`config.mk`:
```
export PLATFORM = ihp-sg13g2
export DESIGN_NAME = ex_operand_stage_flat
export DESIGN_NICKNAME = d
export VERILOG_FILES = /design/src/rtl/alu_pkg.sv /design/src/rtl/ex_operand_stage_if.sv /design/src/rtl/fwd_mux.sv /design/src/rtl/ex_operand_stage.sv /design/src/flat_wrapper.sv
export SDC_FILE = /design/constraint.sdc
export NUM_CORES = 1
export LEC_CHECK = 0
export BUFFER_PORTS_ARGS = -buffer_cell sg13g2_buf_1
export CAP_MARGIN = 40
export CORE_ASPECT_RATIO = 1.5
export CORE_MARGIN = 24
export CORE_UTILIZATION = 44
export CTS_CLUSTER_DIAMETER = 40
export DETAILED_ROUTE_END_ITERATION = 8
export PLACE_DENSITY = 0.78
export RECOVER_POWER = 25
export SETUP_SLACK_MARGIN = 0.1
export SLEW_MARGIN = 0
export SYNTH_ARGS = -nofsm -noshare
export SYNTH_HDL_FRONTEND = slang
export SYNTH_SLANG_ARGS = --single-unit
```
`constraint.sdc`:
```
create_clock -name clk -period 1.9 [get_ports clk]
set_input_delay 0.285 -clock clk [delete_from_list [all_inputs] [get_ports clk]]
set_output_delay 0.285 -clock clk [all_outputs]
set_load 0.005 [all_outputs]
```
`src/rtl/alu_pkg.sv`:
```
// Shared ALU definitions: datapath widths, ALUC op codes, operand-select encodings
// and the payload types carried across the ID/EX boundary.
package alu_pkg;

    localparam int unsigned DW      = 32;
    localparam int unsigned RW      = 5;
    localparam int unsigned ALUC_W  = 4;
    localparam int unsigned IMM_W   = 16;
    localparam int unsigned SHAMT_W = 5;

    // LUI and SLL ignore the low bit of the op code
    localparam logic [ALUC_W-1:0] ALUC_ADDU = 4'b0000;
    localparam logic [ALUC_W-1:0] ALUC_SUBU = 4'b0001;
    localparam logic [ALUC_W-1:0] ALUC_ADD  = 4'b0010;
    localparam logic [ALUC_W-1:0] ALUC_SUB  = 4'b0011;
    localparam logic [ALUC_W-1:0] ALUC_AND  = 4'b0100;
    localparam logic [ALUC_W-1:0] ALUC_OR   = 4'b0101;
    localparam logic [ALUC_W-1:0] ALUC_XOR  = 4'b0110;
    localparam logic [ALUC_W-1:0] ALUC_NOR  = 4'b0111;
    localparam logic [ALUC_W-1:0] ALUC_LUI  = 4'b1000;
    localparam logic [ALUC_W-1:0] ALUC_SLTU = 4'b1010;
    localparam logic [ALUC_W-1:0] ALUC_SLT  = 4'b1011;
    localparam logic [ALUC_W-1:0] ALUC_SRA  = 4'b1100;
    localparam logic [ALUC_W-1:0] ALUC_SRL  = 4'b1101;
    localparam logic [ALUC_W-1:0] ALUC_SLL  = 4'b1110;

    typedef enum logic [1:0] {
        A_SEL_RS    = 2'b00,
        A_SEL_SHAMT = 2'b01,
        A_SEL_ZERO  = 2'b10,
        A_SEL_RSVD  = 2'b11
    } a_sel_e;

    typedef enum logic [1:0] {
        B_SEL_RT   = 2'b00,
        B_SEL_SIMM = 2'b01,
        B_SEL_ZIMM = 2'b10,
        B_SEL_RSVD = 2'b11
    } b_sel_e;

    typedef struct packed {
        logic          ex_valid;
        logic [RW-1:0] ex_addr;
        logic [DW-1:0] ex_data;
        logic          ex_is_load;
        logic          wb_valid;
        logic [RW-1:0] wb_addr;
        logic [DW-1:0] wb_data;
    } fwd_bundle_t;

    typedef struct packed {
        logic [DW-1:0]     a;
        logic [DW-1:0]     b;
        logic [ALUC_W-1:0] aluc;
        logic [RW-1:0]     dst;
        logic              wen;
    } ex_payload_t;

    function automatic logic [DW-1:0] sext_imm(input logic [IMM_W-1:0] imm);
        return {{(DW-IMM_W){imm[IMM_W-1]}}, imm};
    endfunction

    function automatic logic [DW-1:0] zext_imm(input logic [IMM_W-1:0] imm);
        return DW'(imm);
    endfunction

    function automatic logic [DW-1:0] zext_shamt(input logic [SHAMT_W-1:0] shamt);
        return DW'(shamt);
    endfunction

endpackage

```
`src/rtl/ex_operand_stage_if.sv`:
```
// Signal bundle between the decode side, the forwarding network, the operand stage and the ALU.
// master = environment around the stage, slave = the stage itself.
interface ex_operand_stage_if;
    import alu_pkg::*;

    logic                  in_valid;
    logic                  in_ready;
    logic [ALUC_W-1:0]     in_aluc;
    logic [1:0]            in_a_sel;
    logic [1:0]            in_b_sel;
    logic [DW-1:0]         in_rs_data;
    logic [DW-1:0]         in_rt_data;
    logic [RW-1:0]         in_rs_addr;
    logic [RW-1:0]         in_rt_addr;
    logic [SHAMT_W-1:0]    in_shamt;
    logic [IMM_W-1:0]      in_imm;
    logic [RW-1:0]         in_dst;
    logic                  in_wen;

    logic                  fwd_ex_valid;
    logic [RW-1:0]         fwd_ex_addr;
    logic [DW-1:0]         fwd_ex_data;
    logic                  fwd_ex_is_load;
    logic                  fwd_wb_valid;
    logic [RW-1:0]         fwd_wb_addr;
    logic [DW-1:0]         fwd_wb_data;

    logic                  flush;

    logic                  out_valid;
    logic                  out_ready;
    logic [DW-1:0]         alu_a;
    logic [DW-1:0]         alu_b;
    logic [ALUC_W-1:0]     alu_aluc;
    logic [RW-1:0]         out_dst;
    logic                  out_wen;
    logic                  hazard_stall;

    modport master (
        output in_valid, in_aluc, in_a_sel, in_b_sel, in_rs_data, in_rt_data,
               in_rs_addr, in_rt_addr, in_shamt, in_imm, in_dst, in_wen,
               fwd_ex_valid, fwd_ex_addr, fwd_ex_data, fwd_ex_is_load,
               fwd_wb_valid, fwd_wb_addr, fwd_wb_data, flush, out_ready,
        input  in_ready, out_valid, alu_a, alu_b, alu_aluc, out_dst, out_wen, hazard_stall
    );

    modport slave (
        input  in_valid, in_aluc, in_a_sel, in_b_sel, in_rs_data, in_rt_data,
               in_rs_addr, in_rt_addr, in_shamt, in_imm, in_dst, in_wen,
               fwd_ex_valid, fwd_ex_addr, fwd_ex_data, fwd_ex_is_load,
               fwd_wb_valid, fwd_wb_addr, fwd_wb_data, flush, out_ready,
        output in_ready, out_valid, alu_a, alu_b, alu_aluc, out_dst, out_wen, hazard_stall
    );

endinterface

```
`src/rtl/fwd_mux.sv`:
```
// Resolves one source operand against the EX/MEM and MEM/WB forwarding paths.
// load_hit_o flags a used source that depends on a load still in EX.
module fwd_mux
    import alu_pkg::*;
(
    input  logic          used_i,
    input  logic [RW-1:0] addr_i,
    input  logic [DW-1:0] rf_data_i,
    input  fwd_bundle_t   fwd_i,
    output logic [DW-1:0] data_o,
    output logic          load_hit_o
);

    logic live;
    logic ex_match;
    logic wb_match;

    // $0 is hardwired, so it never matches a forwarding path
    always_comb begin
        live       = used_i && (addr_i != '0);
        ex_match   = live && fwd_i.ex_valid && (fwd_i.ex_addr == addr_i);
        wb_match   = live && fwd_i.wb_valid && (fwd_i.wb_addr == addr_i);
        load_hit_o = ex_match && fwd_i.ex_is_load;
        data_o     = rf_data_i;
        if (ex_match && !fwd_i.ex_is_load) begin
            data_o = fwd_i.ex_data;
        end else if (wb_match) begin
            data_o = fwd_i.wb_data;
        end
    end

endmodule

```
`src/rtl/ex_operand_stage.sv`:
```
// ID/EX boundary register: operand selection, EX/WB forwarding, load-use stall
// and a single valid/ready output slot feeding the ALU.
module ex_operand_stage
    import alu_pkg::*;
(
    input  logic               clk,
    input  logic               rst,
    ex_operand_stage_if.slave  bus
);

    fwd_bundle_t fwd;
    logic        rs_used;
    logic        rt_used;
    logic [DW-1:0] rs_val;
    logic [DW-1:0] rt_val;
    logic        rs_load_hit;
    logic        rt_load_hit;

    logic        hazard;
    logic        in_ready;
    logic        capture;
    logic [DW-1:0] op_a;
    logic [DW-1:0] op_b;

    ex_payload_t payload_q;
    ex_payload_t payload_d;
    logic        valid_q;
    logic        valid_d;

    always_comb begin
        fwd.ex_valid   = bus.fwd_ex_valid;
        fwd.ex_addr    = bus.fwd_ex_addr;
        fwd.ex_data    = bus.fwd_ex_data;
        fwd.ex_is_load = bus.fwd_ex_is_load;
        fwd.wb_valid   = bus.fwd_wb_valid;
        fwd.wb_addr    = bus.fwd_wb_addr;
        fwd.wb_data    = bus.fwd_wb_data;
    end

    assign rs_used = (bus.in_a_sel == A_SEL_RS);
    assign rt_used = (bus.in_b_sel == B_SEL_RT);

    fwd_mux u_fwd_rs (
        .used_i     (rs_used),
        .addr_i     (bus.in_rs_addr),
        .rf_data_i  (bus.in_rs_data),
        .fwd_i      (fwd),
        .data_o     (rs_val),
        .load_hit_o (rs_load_hit)
    );

    fwd_mux u_fwd_rt (
        .used_i     (rt_used),
        .addr_i     (bus.in_rt_addr),
        .rf_data_i  (bus.in_rt_data),
        .fwd_i      (fwd),
        .data_o     (rt_val),
        .load_hit_o (rt_load_hit)
    );

    // Reserved select codes fall through to the zero / zero-extended choices
    always_comb begin
        op_a = '0;
        op_b = zext_imm(bus.in_imm);
        case (a_sel_e'(bus.in_a_sel))
            A_SEL_RS:    op_a = rs_val;
            A_SEL_SHAMT: op_a = zext_shamt(bus.in_shamt);
            default:     op_a = '0;
        endcase
        case (b_sel_e'(bus.in_b_sel))
            B_SEL_RT:   op_b = rt_val;
            B_SEL_SIMM: op_b = sext_imm(bus.in_imm);
            default:    op_b = zext_imm(bus.in_imm);
        endcase
    end

    assign hazard   = bus.in_valid && (rs_load_hit || rt_load_hit);
    assign in_ready = (!valid_q || bus.out_ready) && !hazard;
    assign capture  = bus.in_valid && in_ready && !bus.flush;

    // Flush wins over capture and drain; capture alone keeps the slot full
    always_comb begin
        valid_d   = valid_q;
        payload_d = payload_q;
        if (bus.flush) begin
            valid_d       = 1'b0;
            payload_d.wen = 1'b0;
        end else if (capture) begin
            valid_d        = 1'b1;
            payload_d.a    = op_a;
            payload_d.b    = op_b;
            payload_d.aluc = bus.in_aluc;
            payload_d.dst  = bus.in_dst;
            payload_d.wen  = bus.in_wen;
        end else if (valid_q && bus.out_ready) begin
            valid_d = 1'b0;
        end
    end

    always_ff @(posedge clk or posedge rst) begin
        if (rst) begin
            valid_q   <= 1'b0;
            payload_q <= '0;
        end else begin
            valid_q   <= valid_d;
            payload_q <= payload_d;
        end
    end

    assign bus.in_ready     = in_ready;
    assign bus.hazard_stall = hazard;
    assign bus.out_valid    = valid_q;
    assign bus.alu_a        = payload_q.a;
    assign bus.alu_b        = payload_q.b;
    assign bus.alu_aluc     = payload_q.aluc;
    assign bus.out_dst      = payload_q.dst;
    assign bus.out_wen      = payload_q.wen;

endmodule

```
`src/flat_wrapper.sv`:
```
// flat-port wrapper written by rule: the top's interface ports become plain ports
module ex_operand_stage_flat import alu_pkg::*;
  (clk, rst, bus_in_valid, bus_in_aluc, bus_in_a_sel, bus_in_b_sel, bus_in_rs_data, bus_in_rt_data, bus_in_rs_addr, bus_in_rt_addr, bus_in_shamt, bus_in_imm, bus_in_dst, bus_in_wen, bus_fwd_ex_valid, bus_fwd_ex_addr, bus_fwd_ex_data, bus_fwd_ex_is_load, bus_fwd_wb_valid, bus_fwd_wb_addr, bus_fwd_wb_data, bus_flush, bus_out_ready, bus_in_ready, bus_out_valid, bus_alu_a, bus_alu_b, bus_alu_aluc, bus_out_dst, bus_out_wen, bus_hazard_stall);
  ex_operand_stage_if bus_i ();
  input  logic clk;
  input  logic rst;
  input wire logic [$bits(bus_i.in_valid)-1:0] bus_in_valid;
  input wire logic [$bits(bus_i.in_aluc)-1:0] bus_in_aluc;
  input wire logic [$bits(bus_i.in_a_sel)-1:0] bus_in_a_sel;
  input wire logic [$bits(bus_i.in_b_sel)-1:0] bus_in_b_sel;
  input wire logic [$bits(bus_i.in_rs_data)-1:0] bus_in_rs_data;
  input wire logic [$bits(bus_i.in_rt_data)-1:0] bus_in_rt_data;
  input wire logic [$bits(bus_i.in_rs_addr)-1:0] bus_in_rs_addr;
  input wire logic [$bits(bus_i.in_rt_addr)-1:0] bus_in_rt_addr;
  input wire logic [$bits(bus_i.in_shamt)-1:0] bus_in_shamt;
  input wire logic [$bits(bus_i.in_imm)-1:0] bus_in_imm;
  input wire logic [$bits(bus_i.in_dst)-1:0] bus_in_dst;
  input wire logic [$bits(bus_i.in_wen)-1:0] bus_in_wen;
  input wire logic [$bits(bus_i.fwd_ex_valid)-1:0] bus_fwd_ex_valid;
  input wire logic [$bits(bus_i.fwd_ex_addr)-1:0] bus_fwd_ex_addr;
  input wire logic [$bits(bus_i.fwd_ex_data)-1:0] bus_fwd_ex_data;
  input wire logic [$bits(bus_i.fwd_ex_is_load)-1:0] bus_fwd_ex_is_load;
  input wire logic [$bits(bus_i.fwd_wb_valid)-1:0] bus_fwd_wb_valid;
  input wire logic [$bits(bus_i.fwd_wb_addr)-1:0] bus_fwd_wb_addr;
  input wire logic [$bits(bus_i.fwd_wb_data)-1:0] bus_fwd_wb_data;
  input wire logic [$bits(bus_i.flush)-1:0] bus_flush;
  input wire logic [$bits(bus_i.out_ready)-1:0] bus_out_ready;
  output wire logic [$bits(bus_i.in_ready)-1:0] bus_in_ready;
  output wire logic [$bits(bus_i.out_valid)-1:0] bus_out_valid;
  output wire logic [$bits(bus_i.alu_a)-1:0] bus_alu_a;
  output wire logic [$bits(bus_i.alu_b)-1:0] bus_alu_b;
  output wire logic [$bits(bus_i.alu_aluc)-1:0] bus_alu_aluc;
  output wire logic [$bits(bus_i.out_dst)-1:0] bus_out_dst;
  output wire logic [$bits(bus_i.out_wen)-1:0] bus_out_wen;
  output wire logic [$bits(bus_i.hazard_stall)-1:0] bus_hazard_stall;
  assign bus_i.in_valid = bus_in_valid;
  assign bus_i.in_aluc = bus_in_aluc;
  assign bus_i.in_a_sel = bus_in_a_sel;
  assign bus_i.in_b_sel = bus_in_b_sel;
  assign bus_i.in_rs_data = bus_in_rs_data;
  assign bus_i.in_rt_data = bus_in_rt_data;
  assign bus_i.in_rs_addr = bus_in_rs_addr;
  assign bus_i.in_rt_addr = bus_in_rt_addr;
  assign bus_i.in_shamt = bus_in_shamt;
  assign bus_i.in_imm = bus_in_imm;
  assign bus_i.in_dst = bus_in_dst;
  assign bus_i.in_wen = bus_in_wen;
  assign bus_i.fwd_ex_valid = bus_fwd_ex_valid;
  assign bus_i.fwd_ex_addr = bus_fwd_ex_addr;
  assign bus_i.fwd_ex_data = bus_fwd_ex_data;
  assign bus_i.fwd_ex_is_load = bus_fwd_ex_is_load;
  assign bus_i.fwd_wb_valid = bus_fwd_wb_valid;
  assign bus_i.fwd_wb_addr = bus_fwd_wb_addr;
  assign bus_i.fwd_wb_data = bus_fwd_wb_data;
  assign bus_i.flush = bus_flush;
  assign bus_i.out_ready = bus_out_ready;
  assign bus_in_ready = bus_i.in_ready;
  assign bus_out_valid = bus_i.out_valid;
  assign bus_alu_a = bus_i.alu_a;
  assign bus_alu_b = bus_i.alu_b;
  assign bus_alu_aluc = bus_i.alu_aluc;
  assign bus_out_dst = bus_i.out_dst;
  assign bus_out_wen = bus_i.out_wen;
  assign bus_hazard_stall = bus_i.hazard_stall;
  ex_operand_stage u_core (.clk(clk), .rst(rst), .bus(bus_i));
endmodule
```
[Word level (Yosys, flattened, before mapping)]
Cells that the tools add are included.
Word-level totals
  register bits after elaboration: 75
  latch bits: 0
  memory bits (writable): 0
  memory bits (read-only): 0
  input bits: 191
  output and inout bits: 77
  logic and storage cells: 56
  memories: 0
Operators by class
  add/subtract/negate cells: 0
  multipliers: 0
  divide/modulo/power cells: 0
  $lt $le $gt $ge: 0
  eq/ne operators: 6
  shifts and indexed selects: 0
  multiplexer cells: 11
  bitwise operators: 1
  reduce and logical (&&, ||, !) cells: 32
Operators with widths (number)
  32-bit 2-to-1 mux: 4
  32-bit case mux with 2 select lines: 2
  5-bit == test: 4
  1-bit logical AND: 19
  5-bit nonzero test: 2
  1-bit 2-to-1 mux: 5
  2-bit by 1-bit == test with 1-bit output, second input constant: 2
  1-bit zero test: 4
  2-bit zero test: 2
  3-bit nonzero test: 1
  1-bit logical OR: 2
  2-bit AND reduction: 1
  2-bit nonzero test: 1
  1-bit NOT: 1

[Depth between registers and ports, before layout]
Gate-level depths: netlist of the first run.
  depth after elaboration: 13
  depth in mapped cells: 10
  gate-level depth less buffers: 6

[Hierarchy]
Synthesis of the first run repeated with hierarchy kept, for this count alone.
Second synthesis, totals
  cells, all modules: 461
  area total of the unflattened synthesis: 9719.7 sq um
Modules (own cells, without submodules)
  ex_operand_stage: instances 1, cells each 271, area each 6490.1 sq um, sequential area each 3674.2 sq um
  fwd_mux: instances 2, cells each 95, area each 1614.8 sq um, sequential area each 0.0 sq um

[Worst setup path before layout of the first run]
No wires, ideal clock.
  kind: input-to-reg
  start point: input port bus_in_b_sel[0]
  end point: register u_core.payload_q (netlist bit u_core.bus.alu_b[0])
  library setup time: 0.122 ns
  data arrival time: 1.252 ns
  path slack: 0.526 ns
  cell stages on the path: 9
  path buffers: 3
  path through: or2_1 buf_4 a21oi_2 and4_1 buf_4 buf_8 mux2_1 a221oi_1 o21ai_1
On the way
  word-level cells in the longest chain between the ends: 12
Ends and longest elaborated chain
  from (decl): line flat_wrapper.sv:10  | input wire logic [$bits(bus_i.in_b_sel)-1:0] bus_in_b_sel;
  2-bit zero test: line ex_operand_stage.sv:41, ex_operand_stage.sv:70
  1-bit logical AND: line fwd_mux.sv:20  | live = used_i && (addr_i != '0);
  1-bit logical AND (2 in a row): line fwd_mux.sv:21  | ex_match = live && fwd_i.ex_valid && (fwd_i.ex_addr == addr_i);
  1-bit logical AND: line fwd_mux.sv:23  | load_hit_o = ex_match && fwd_i.ex_is_load;
  1-bit logical OR: line ex_operand_stage.sv:77  | assign hazard = bus.in_valid && (rs_load_hit || rt_load_hit);
  1-bit logical AND: line ex_operand_stage.sv:77
  1-bit zero test: line ex_operand_stage.sv:78  | assign in_ready = (!valid_q || bus.out_ready) && !hazard;
  1-bit logical AND: line ex_operand_stage.sv:78
  1-bit logical AND (2 in a row): line ex_operand_stage.sv:79  | assign capture = bus.in_valid && in_ready && !bus.flush;
  2-bit AND reduction (no source line)
  to (signal assigned): line ex_operand_stage.sv:106  | payload_q <= payload_d;
  to (decl): line ex_operand_stage.sv:25  | ex_payload_t payload_q;
Several ways; a longest one is shown, not always the timed one.
A chain may end at the register's enable or synchronous reset.

[Final worst setup path of the first run]
  start point: input port bus_in_rt_addr[2]
  end point: register u_core.payload_q (netlist bit u_core.bus.alu_b[13])
On the way
  word-level cells in the longest chain between the ends: 12
Ends and longest elaborated chain
  from (decl): line flat_wrapper.sv:14  | input wire logic [$bits(bus_i.in_rt_addr)-1:0] bus_in_rt_addr;
  5-bit nonzero test: line fwd_mux.sv:20
  1-bit logical AND: line fwd_mux.sv:20
  1-bit logical AND (2 in a row): line fwd_mux.sv:21
  1-bit logical AND: line fwd_mux.sv:23
  1-bit logical OR: line ex_operand_stage.sv:77
  1-bit logical AND: line ex_operand_stage.sv:77
  1-bit zero test: line ex_operand_stage.sv:78
  1-bit logical AND: line ex_operand_stage.sv:78
  1-bit logical AND (2 in a row): line ex_operand_stage.sv:79
  2-bit AND reduction (no source line)
Several ways; a longest one is shown, not always the timed one.

==> flow_summary.yaml, run 1 <==
timing:
  rsz0062_at_grt: "false"
  worst_slack_ns: 0.433
  slew_viol_final: 0
  finClkSkew_ns: 0.00454
  finalHoldViolCount: 0
  min_period_over_period_pct: 77.2
  worst_pin_slew_ns: 0.299
  tns_ns: 0
  drv_fanout: 1
  finalCriticalPeriod_ns: 1.47
  max_freq_mhz: 682
  setup_viol: 0
  slew_headroom_pct: 88.1
outcome:
  violations: "max-fanout violations"
  run_status: "finished, violations left"
floorplan:
  nWellTaps: 0
  rows: 46
  io_pins: 268
  die_x_um: 166
  start_util_pct: 44.9
  core-area_um2: 20400
  die_area_um2: 37300
  die-height_um: 225
setup_path:
  crit_end: "u_core.bus.alu_b[13]"
  cp_cell_sequence: "buf_1, xor2_1, nor4_2, nand4_1, nand3_1, buf_4, buf_1, buf_1, nand2_1, o21ai_1"
  r2r_slack_ns: 0.65
  cp-start-kind: "input pin"
  r2r_start: "u_core.bus.out_valid"
  arrival_ns: 1.63
  cpMostUsedCell: "buf_1"
  critPathRequiredTime_ns: 2.06
  timing.rr.end: "u_core.bus.alu_a[20]"
  rr_worst_depth: 9
  end_kind: "flop"
  crit_path_max_incr_delay_ns: 0.23
  critPathSlowestCell: "buf_1"
  path_max_fanout: 8
  crit_type: "input pin to flop"
  setup.worst_path.start: "bus_in_rt_addr[2]"
placed_design:
  place_area_um2: 11200
  portBuffers: 267
  pre_cts_ws_ns: 0.134
  place_hpwl_um: 24600
  gp_congestion: 0.626
final_layout:
  final_area_um2: 12000
  final_core_util_pct: 58.7
  diodes: 0
  fillCellCount: 1152
  layout-drive-gt1-share_pct: 4.70
  area_growth_pct: 30.9
  fin_nets: 1125
synth:
  yosysTopAreaCell: "dfrbpq_1"
  syn_inst: 603
  avgSynthCellArea_um2: 15.2
  synth_area_um2: 9170
  syn_nets: 794
  synth_top_area_share_pct: 40.1
  yosysMostFrequentCell: "dfrbpq_1"
  synth_area_leaders: "dfrbpq_1 (40%), mux2_1 (8.3%), o21ai_1 (6.3%), nand2_1 (5.6%), and2_1 (4.7%)"
  yosysUniqueCellTypes: 31
  synth_seq_cells: 75
  synth_common_cells: "dfrbpq_1 (75), nand2_1 (71), o21ai_1 (64)"
  synth_top_flop_cell: "dfrbpq_1"
  ys_seq_area_share_pct: 40.1
  synth_warnings: 1
clocking:
  clkLatencyLatePin_ns: 0.29
  postCtsHoldBufs: 0
  cts_buffers: 17
  cts.clk_slew.worst_paths_ns: 0.03
  cts_setup_buffers: 0
  cts_tree: "built"
  cts_buffer_depth: 2
  clock_sinks: 75
  cts-root-buf: "buf_8"
  cts_resized: 0
  cts_max_level: 4
drt:
  firstDrtPassIters: 5
  wire_per_inst_um: 30.3
  vias: 5520
  drc: 0
  routed_wl_um: 28400
  antenna_left: 0
  via_per_inst: 5.89
  initialDrtViolationCount: 421
power:
  vdd_drop_max_mv: 6.43
  p_leak_nw: 595
  p_per_area_nw_per_um2: 406
hold_path:
  min-delay-start: "bus_flush"
  min_path_type: "input pin to flop"
global_routing:
  grt_overflow: 0
  grt_use_total_pct: 10.2
  grt_pass1_vias: 5668
  grt_max_degree: 17
  antenna_found_initial: 0
  grt_pass1_wl_um: 42100
job:
  cap_violations: 0
[metal layers]
metal	GRT usage [%]	wire, um
Metal2	25.6	14400
Metal3	16.0	12700
Metal4	0.166	1300
Metal5	0	0
[cell type report]
type | instances | area, um^2 | area share (%)
multi-input cells | 432 | 4560 | 38.0
flip-flops and latches | 75 | 3670 | 30.6
repair buffers | 362 | 2750 | 22.9
clock buffers | 17 | 749 | 6.24
inverters | 46 | 250 | 2.09
clock inverters | 5 | 27.2 | 0.227
[metrics by stage]
| step | power (mW) | hold slack [ns] | cells |
|---|---|---|---|
| after detailed placement | 3.09 | 0.277 | 915 |
| after CTS | 4.91 | 0.120 | 937 |
| after global placement | 3.08 | 0.271 | 915 |
| final | 4.88 | 0.135 | 937 |
| after global routing | 5.05 | 0.124 | 937 |
| after floorplan | 2.76 | 0.270 | 603 |
[state kept, by name, summed over array words and instances, names as in the netlist]
register,cells
u_core.bus.alu_a,32
u_core.bus.alu_aluc,4
u_core.bus.alu_b,32
u_core.bus.out_dst,5
u_core.bus.out_valid,1
u_core.bus.out_wen,1
[report_power, final]
| group | switching, mW | internal (mW) | total, mW |
|---|---|---|---|
| sequential | 0.0652 | 2.38 | 2.45 |
| clock | 0.538 | 1.27 | 1.80 |
| combinational | 0.332 | 0.293 | 0.625 |
[critical path, delay by kind of cell]
kind / cells / cell delay [ns]
and+or+nand+nor: 4 / 0.57
xor gates and xnor gates: 1 / 0.13
buffers and inverters: 4 / 0.61
AOI/OAI and AO/OA: 1 / 0.04
[cells by family (layout without fill, tap and decap cells)]
logic type | count (synthesis) | in the layout | share of synthesized area, %
AOI/OAI and AO/OA | 166 | 166 | 19.3
xor gates and xnor gates | 18 | 18 | 2.85
buffers and inverters | 96 | 430 | 10.3
DFF | 75 | 75 | 40.1
muxes | 42 | 42 | 8.31
and+or+nand+nor | 206 | 206 | 19.2
[placed cells by master, fill, tap and decap left out, types with 12 or more instances in the layout]
cell	instances
a21o_1	33
a21oi_1	29
a221oi_1	16
a22oi_1	21
and2_1	48
buf_1	343
buf_16	16
dfrbpq_1	75
inv_1	51
mux2_1	42
nand2_1	71
nand3_1	32
nor2_1	30
o21ai_1	64
xor2_1	12
[worst min-delay path by stage]
stage                                end  slack (ns)  cells after the start
global placement     u_core.bus.alu_b[0]        0.27                      2
CTS                   u_core.bus.out_wen        0.12                      2
detailed placement  u_core.bus.alu_b[12]        0.28                      2
finish                u_core.bus.out_wen        0.13                      2
global route        u_core.bus.out_valid        0.12                      2
floorplan            u_core.bus.alu_b[0]        0.27                      2
Note: power is estimated with default switching activity, not from simulation.
==> inputs of run 2 (changes only) <==
==> constraint.sdc (replaced) <==
create_clock -name clk -period 1.3 [get_ports clk]
set_input_delay 0.195 -clock clk [delete_from_list [all_inputs] [get_ports clk]]
set_output_delay 0.195 -clock clk [all_outputs]
set_load 0.005 [all_outputs]
==> flow_summary.yaml, run 2 (synthesis results as in run 1) <==
placed_design:
  portBuffers: 267
  gp_congestion: 0.597
  place_hpwl_um: 25000
  place_area_um2: 12100
timing:
  finalCriticalPeriod_ns: 1.35
  rsz0062_at_grt: "true"
  min_period_over_period_pct: 104
  slew_headroom_pct: 89.4
  worst_pin_slew_ns: 0.265
  worst_slack_ns: -0.0539
  finalHoldViolCount: 0
  slew_viol_final: 0
  max_freq_mhz: 739
  setup_viol: 2
  drv_fanout: 1
  timing.hold.ws_ns: 0.0523
  finClkSkew_ns: 0.00825
floorplan:
  rows: 46
  io_pins: 268
  core-area_um2: 20400
  die_area_um2: 37300
  die_x_um: 166
  nWellTaps: 0
  die-height_um: 225
  start_util_pct: 44.9
drt:
  via_per_inst: 5.92
  drc: 0
  initialDrtViolationCount: 422
  wire_per_inst_um: 31.2
  antenna_left: 0
  routed_wl_um: 30900
  vias: 5881
  firstDrtPassIters: 4
job:
  cap_violations: 0
outcome:
  run_status: "finished, violations left"
  violations: "max-fanout violations, negative setup slack"
power:
  p_comb_share_pct: 14.9
  switchingPower_mw: 1.44
  clkPwrFrac_pct: 36.3
  power_mw: 7.33
  p_sw_share_pct: 19.6
  intPower_mw: 5.90
  p_leak_nw: 539
  vdd_drop_max_mv: 9.66
  p_per_area_nw_per_um2: 536
  seqPwrFrac_pct: 48.8
setup_path:
  arrival_ns: 1.16
  end_kind: "output pin"
  r2r_start: "u_core.bus.out_valid"
  crit_end: "bus_in_ready"
  r2r_slack_ns: 0.11
  setup.worst_path.start: "bus_in_rt_addr[0]"
  timing.rr.end: "u_core.bus.alu_a[14]"
  path_max_fanout: 3
  crit_type: "input pin to output pin"
  critPathRequiredTime_ns: 1.11
  cp-start-kind: "input pin"
  rr_worst_depth: 10
clocking:
  clkLatencyLatePin_ns: 0.30
  cts_max_level: 4
  cts-root-buf: "buf_8"
  clock_sinks: 75
  cts.clk_slew.worst_paths_ns: 0.03
  cts_tree: "built"
  cts_buffers: 17
  cts_buffer_depth: 2
global_routing:
  grt_overflow: 0
  grt_pass1_vias: 5841
  grt_use_total_pct: 10.6
  grt_pass1_wl_um: 43900
  antenna_found_initial: 0
  grt_max_degree: 17
final_layout:
  fin_nets: 1181
  final_common_cell: "buf_1"
  multi_input_area_um2: 4620
  fillCellCount: 1024
  final_cell_mix: "buf_1 (333), dfrbpq_1 (74), nand2_1 (70)"
  layout-drive-gt1-share_pct: 12.8
  regArea_um2: 3680
  diodes: 0
  final_area_um2: 13700
  area_growth_pct: 49.2
hold_path:
  min_path_type: "input pin to flop"
[run 2: worst min-delay path by stage]
stage                     cells after the start  slack, ns           startpoint                   end
final                                         2       0.05            bus_flush    u_core.bus.out_wen
after global routing                          2       0.05            bus_flush    u_core.bus.out_wen
after CTS                                     2       0.04            bus_flush    u_core.bus.out_wen
after detailed placement                      2       0.28  u_core.bus.alu_b[9]   u_core.bus.alu_b[9]
after global placement                        2       0.27  u_core.bus.alu_b[8]   u_core.bus.alu_b[8]
after floorplan                               1       0.25            bus_flush  u_core.bus.out_valid
[run 2: timing repair]
item | in CTS | in global routing
gates resized for setup | 14 | 63
cloned | 0 | 0
pin swaps | 10 | 46
setup buffers | 6 | 9
hold buffers | 0 | 0
endpoints found under the setup margin | 29 | 74
[run 2: area by class of cell]
cell class | instances | share of cell area [%]
multi-input combinational | 432 | 33.7
timing repair buffer | 418 | 31.9
sequential | 75 | 26.9
clock buffer | 17 | 5.47
inverter | 46 | 1.83
clock inverter | 5 | 0.199
[run 2: power groups by stage]
| stage | sequential (mW) | combinational [mW] | clock [mW] |
|---|---|---|---|
| global route | 3.60 | 1.20 | 2.79 |
| CTS | 3.58 | 1.02 | 2.70 |
| finish | 3.58 | 1.09 | 2.66 |
| floorplan | 3.59 | 0.444 | 0 |
| detailed placement | 3.60 | 0.997 | 0 |
| global placement | 3.59 | 0.981 | 0 |
[run 2: critical path, cell delays in order]
cell     delay [ns]
buf_16         0.06
buf_8          0.07
xor2_1         0.12
nor4_2         0.19
nand3_1        0.17
a21oi_1        0.12
and2_1         0.12
a21oi_1        0.04
buf_2          0.08
[run 2: layer usage]
| layer | wire [um] | track usage, % | share of wire, % |
|---|---|---|---|
| Metal5 | 4 | 0 | 0.013 |
| Metal3 | 13100 | 16.1 | 42 |
| Metal2 | 16200 | 27.3 | 52 |
| Metal4 | 1650 | 0.332 | 5.3 |
[run 2: stage by stage]
stage                     setup TNS, ns  worst slack, ns  utilization, %  std cells
after floorplan                       0           0.0409               -        603
final                           -0.0711          -0.0539            66.9        993
after global routing             -0.637           -0.101            66.9        993
after global placement           -13.80           -0.229            59.1        956
after CTS                             0           0.0567            63.7        984
after detailed placement         -14.66           -0.279            59.1        956
==> inputs of run 3 (changes only) <==
--- a/config.mk
+++ b/config.mk
@@ -9,10 +9,10 @@
 export CAP_MARGIN = 40
 export CORE_ASPECT_RATIO = 1.5
 export CORE_MARGIN = 24
-export CORE_UTILIZATION = 44
+export CORE_UTILIZATION = 40
 export CTS_CLUSTER_DIAMETER = 40
 export DETAILED_ROUTE_END_ITERATION = 8
-export PLACE_DENSITY = 0.78
+export PLACE_DENSITY = 0.72
 export RECOVER_POWER = 25
 export SETUP_SLACK_MARGIN = 0.1
 export SLEW_MARGIN = 0
==> flow_summary.yaml, run 3 (synthesis results as in run 1) <==
floorplan:
  core-area_um2: 22400
  die_area_um2: 40100
  start_util_pct: 41.0
  io_pins: 268
  rows: 48
  die_x_um: 172
  nWellTaps: 0
  die-height_um: 233
setup_path:
  r2r_start: "u_core.bus.out_valid"
  cp-start-kind: "input pin"
  r2r_slack_ns: 0.07
  end_kind: "flop"
  crit_type: "input pin to flop"
  setup.worst_path.start: "bus_in_rt_addr[0]"
  path_max_fanout: 8
  arrival_ns: 1.47
  timing.rr.end: "u_core.bus.alu_a[14]"
  rr_worst_depth: 11
  critPathRequiredTime_ns: 1.47
placed_design:
  gp_congestion: 0.594
  placedCellCount: 959
  place_hpwl_um: 25400
  portBuffers: 267
  place_area_um2: 12000
timing:
  rsz0062_at_grt: "true"
  finClkSkew_ns: 0.00424
  timing.hold.ws_ns: 0.0594
  min_period_over_period_pct: 99.7
  drv_fanout: 1
  slew_headroom_pct: 88.2
  finalCriticalPeriod_ns: 1.30
  finalHoldViolCount: 0
  setup_viol: 0
  slew_viol_final: 0
  max_freq_mhz: 771
  worst_pin_slew_ns: 0.296
final_layout:
  multi_input_area_um2: 4650
  fin_nets: 1190
  fillCellCount: 1173
  diodes: 0
  final_area_um2: 13800
  final_common_cell: "buf_1"
  layout-drive-gt1-share_pct: 14.6
  area_growth_pct: 50.1
  final_core_util_pct: 61.5
  regArea_um2: 3680
  final_cell_mix: "buf_1 (330), dfrbpq_1 (74), nand2_1 (67)"
  fin_cells: 1002
global_routing:
  grt_pass1_vias: 5909
  antenna_found_initial: 0
  grt_use_total_pct: 10.0
  grt_pass1_wl_um: 44100
  grt_overflow: 0
  grt_max_degree: 17
drt:
  vias: 5835
  via_per_inst: 5.82
  antenna_left: 0
  firstDrtPassIters: 4
  initialDrtViolationCount: 377
  drc: 0
  wire_per_inst_um: 30.6
  routed_wl_um: 30700
power:
  p_leak_nw: 655
  power_mw: 7.37
  p_per_area_nw_per_um2: 535
  vdd_drop_max_mv: 16.1
clocking:
  cts_buffer_depth: 2
  cts_buffers: 17
  postCtsHoldBufs: 0
  cts_max_level: 4
  cts_tree: "built"
  clkLatencyLatePin_ns: 0.29
  cts.clk_slew.worst_paths_ns: 0.03
  clock_sinks: 75
  cts-root-buf: "buf_8"
hold_path:
  worstHoldEndpoint: "u_core.bus.out_wen"
  hold_depth: 2
  min-delay-start: "bus_flush"
  min_path_type: "input pin to flop"
outcome:
  run_status: "finished, violations left"
  violations: "max-fanout violations"
job:
  cap_violations: 0
run 3: cell count changes in the layout (fill, tap and decap cells not counted), sizes merged:
cell / delta
buf: +9
run 3: worst max-delay path by stage:
stage,endpoint,slack [ns]
final,u_core.bus.alu_a[14],0.004
after global routing,u_core.bus.alu_a[29],-0.06
after CTS,bus_in_ready,0.02
after detailed placement,u_core.bus.alu_b[25],-0.29
after global placement,u_core.bus.alu_b[18],-0.28
after floorplan,u_core.bus.alu_b[0],0.04
run 3: layer usage:
layer	track usage (%)	vias to the layer above	wire [um]
Metal1	-	2931	-
Metal2	26.8	2714	16800
Metal3	14.4	190	12600
Metal4	0.0772	0	1230
Metal5	0	-	0
run 3: worst max-delay path, stage by stage:
cell and delay (ns):
buf_16 0.06, buf_16 0.07, xor2_1 0.10, nor4_2 0.20
nand4_1 0.18, nand3_1 0.11, buf_2 0.10, buf_8 0.08
buf_16 0.07, buf_16 0.07, buf_8 0.07, and2_1 0.08
a21o_1 0.08
run 3: stage by stage:
step           setup TNS (ns)  setup slack [ns]
2_1_floorplan               0            0.0409
3_3_place_gp           -17.23            -0.281
3_5_place_dp           -18.20            -0.294
4_1_cts                     0            0.0250
5_1_grt                 -1.04           -0.0560
6_report                    0           0.00375
run 3: cell type report:
cell class              instances  share of cell area (%)
clock inverters                 5                   0.198
repair buffers                427                    32.0
inverters                      46                    1.82
multi-input cells             432                    33.8
clock buffers                  17                    5.44
flip-flops and latches         75                    26.7
run 3: power breakdown:
group / total, mW / switching [mW] / internal [mW]
clock network: 2.67 / 0.820 / 1.85
registers: 3.58 / 0.0993 / 3.48
logic: 1.12 / 0.529 / 0.590
total: 7.37 / 1.45 / 5.92
run 3: timing repair:
item,4_1_cts,5_1_grt
setup endpoints to repair,65,75
setup buffers,14,7
pin swaps,30,29
gates resized for setup,59,31
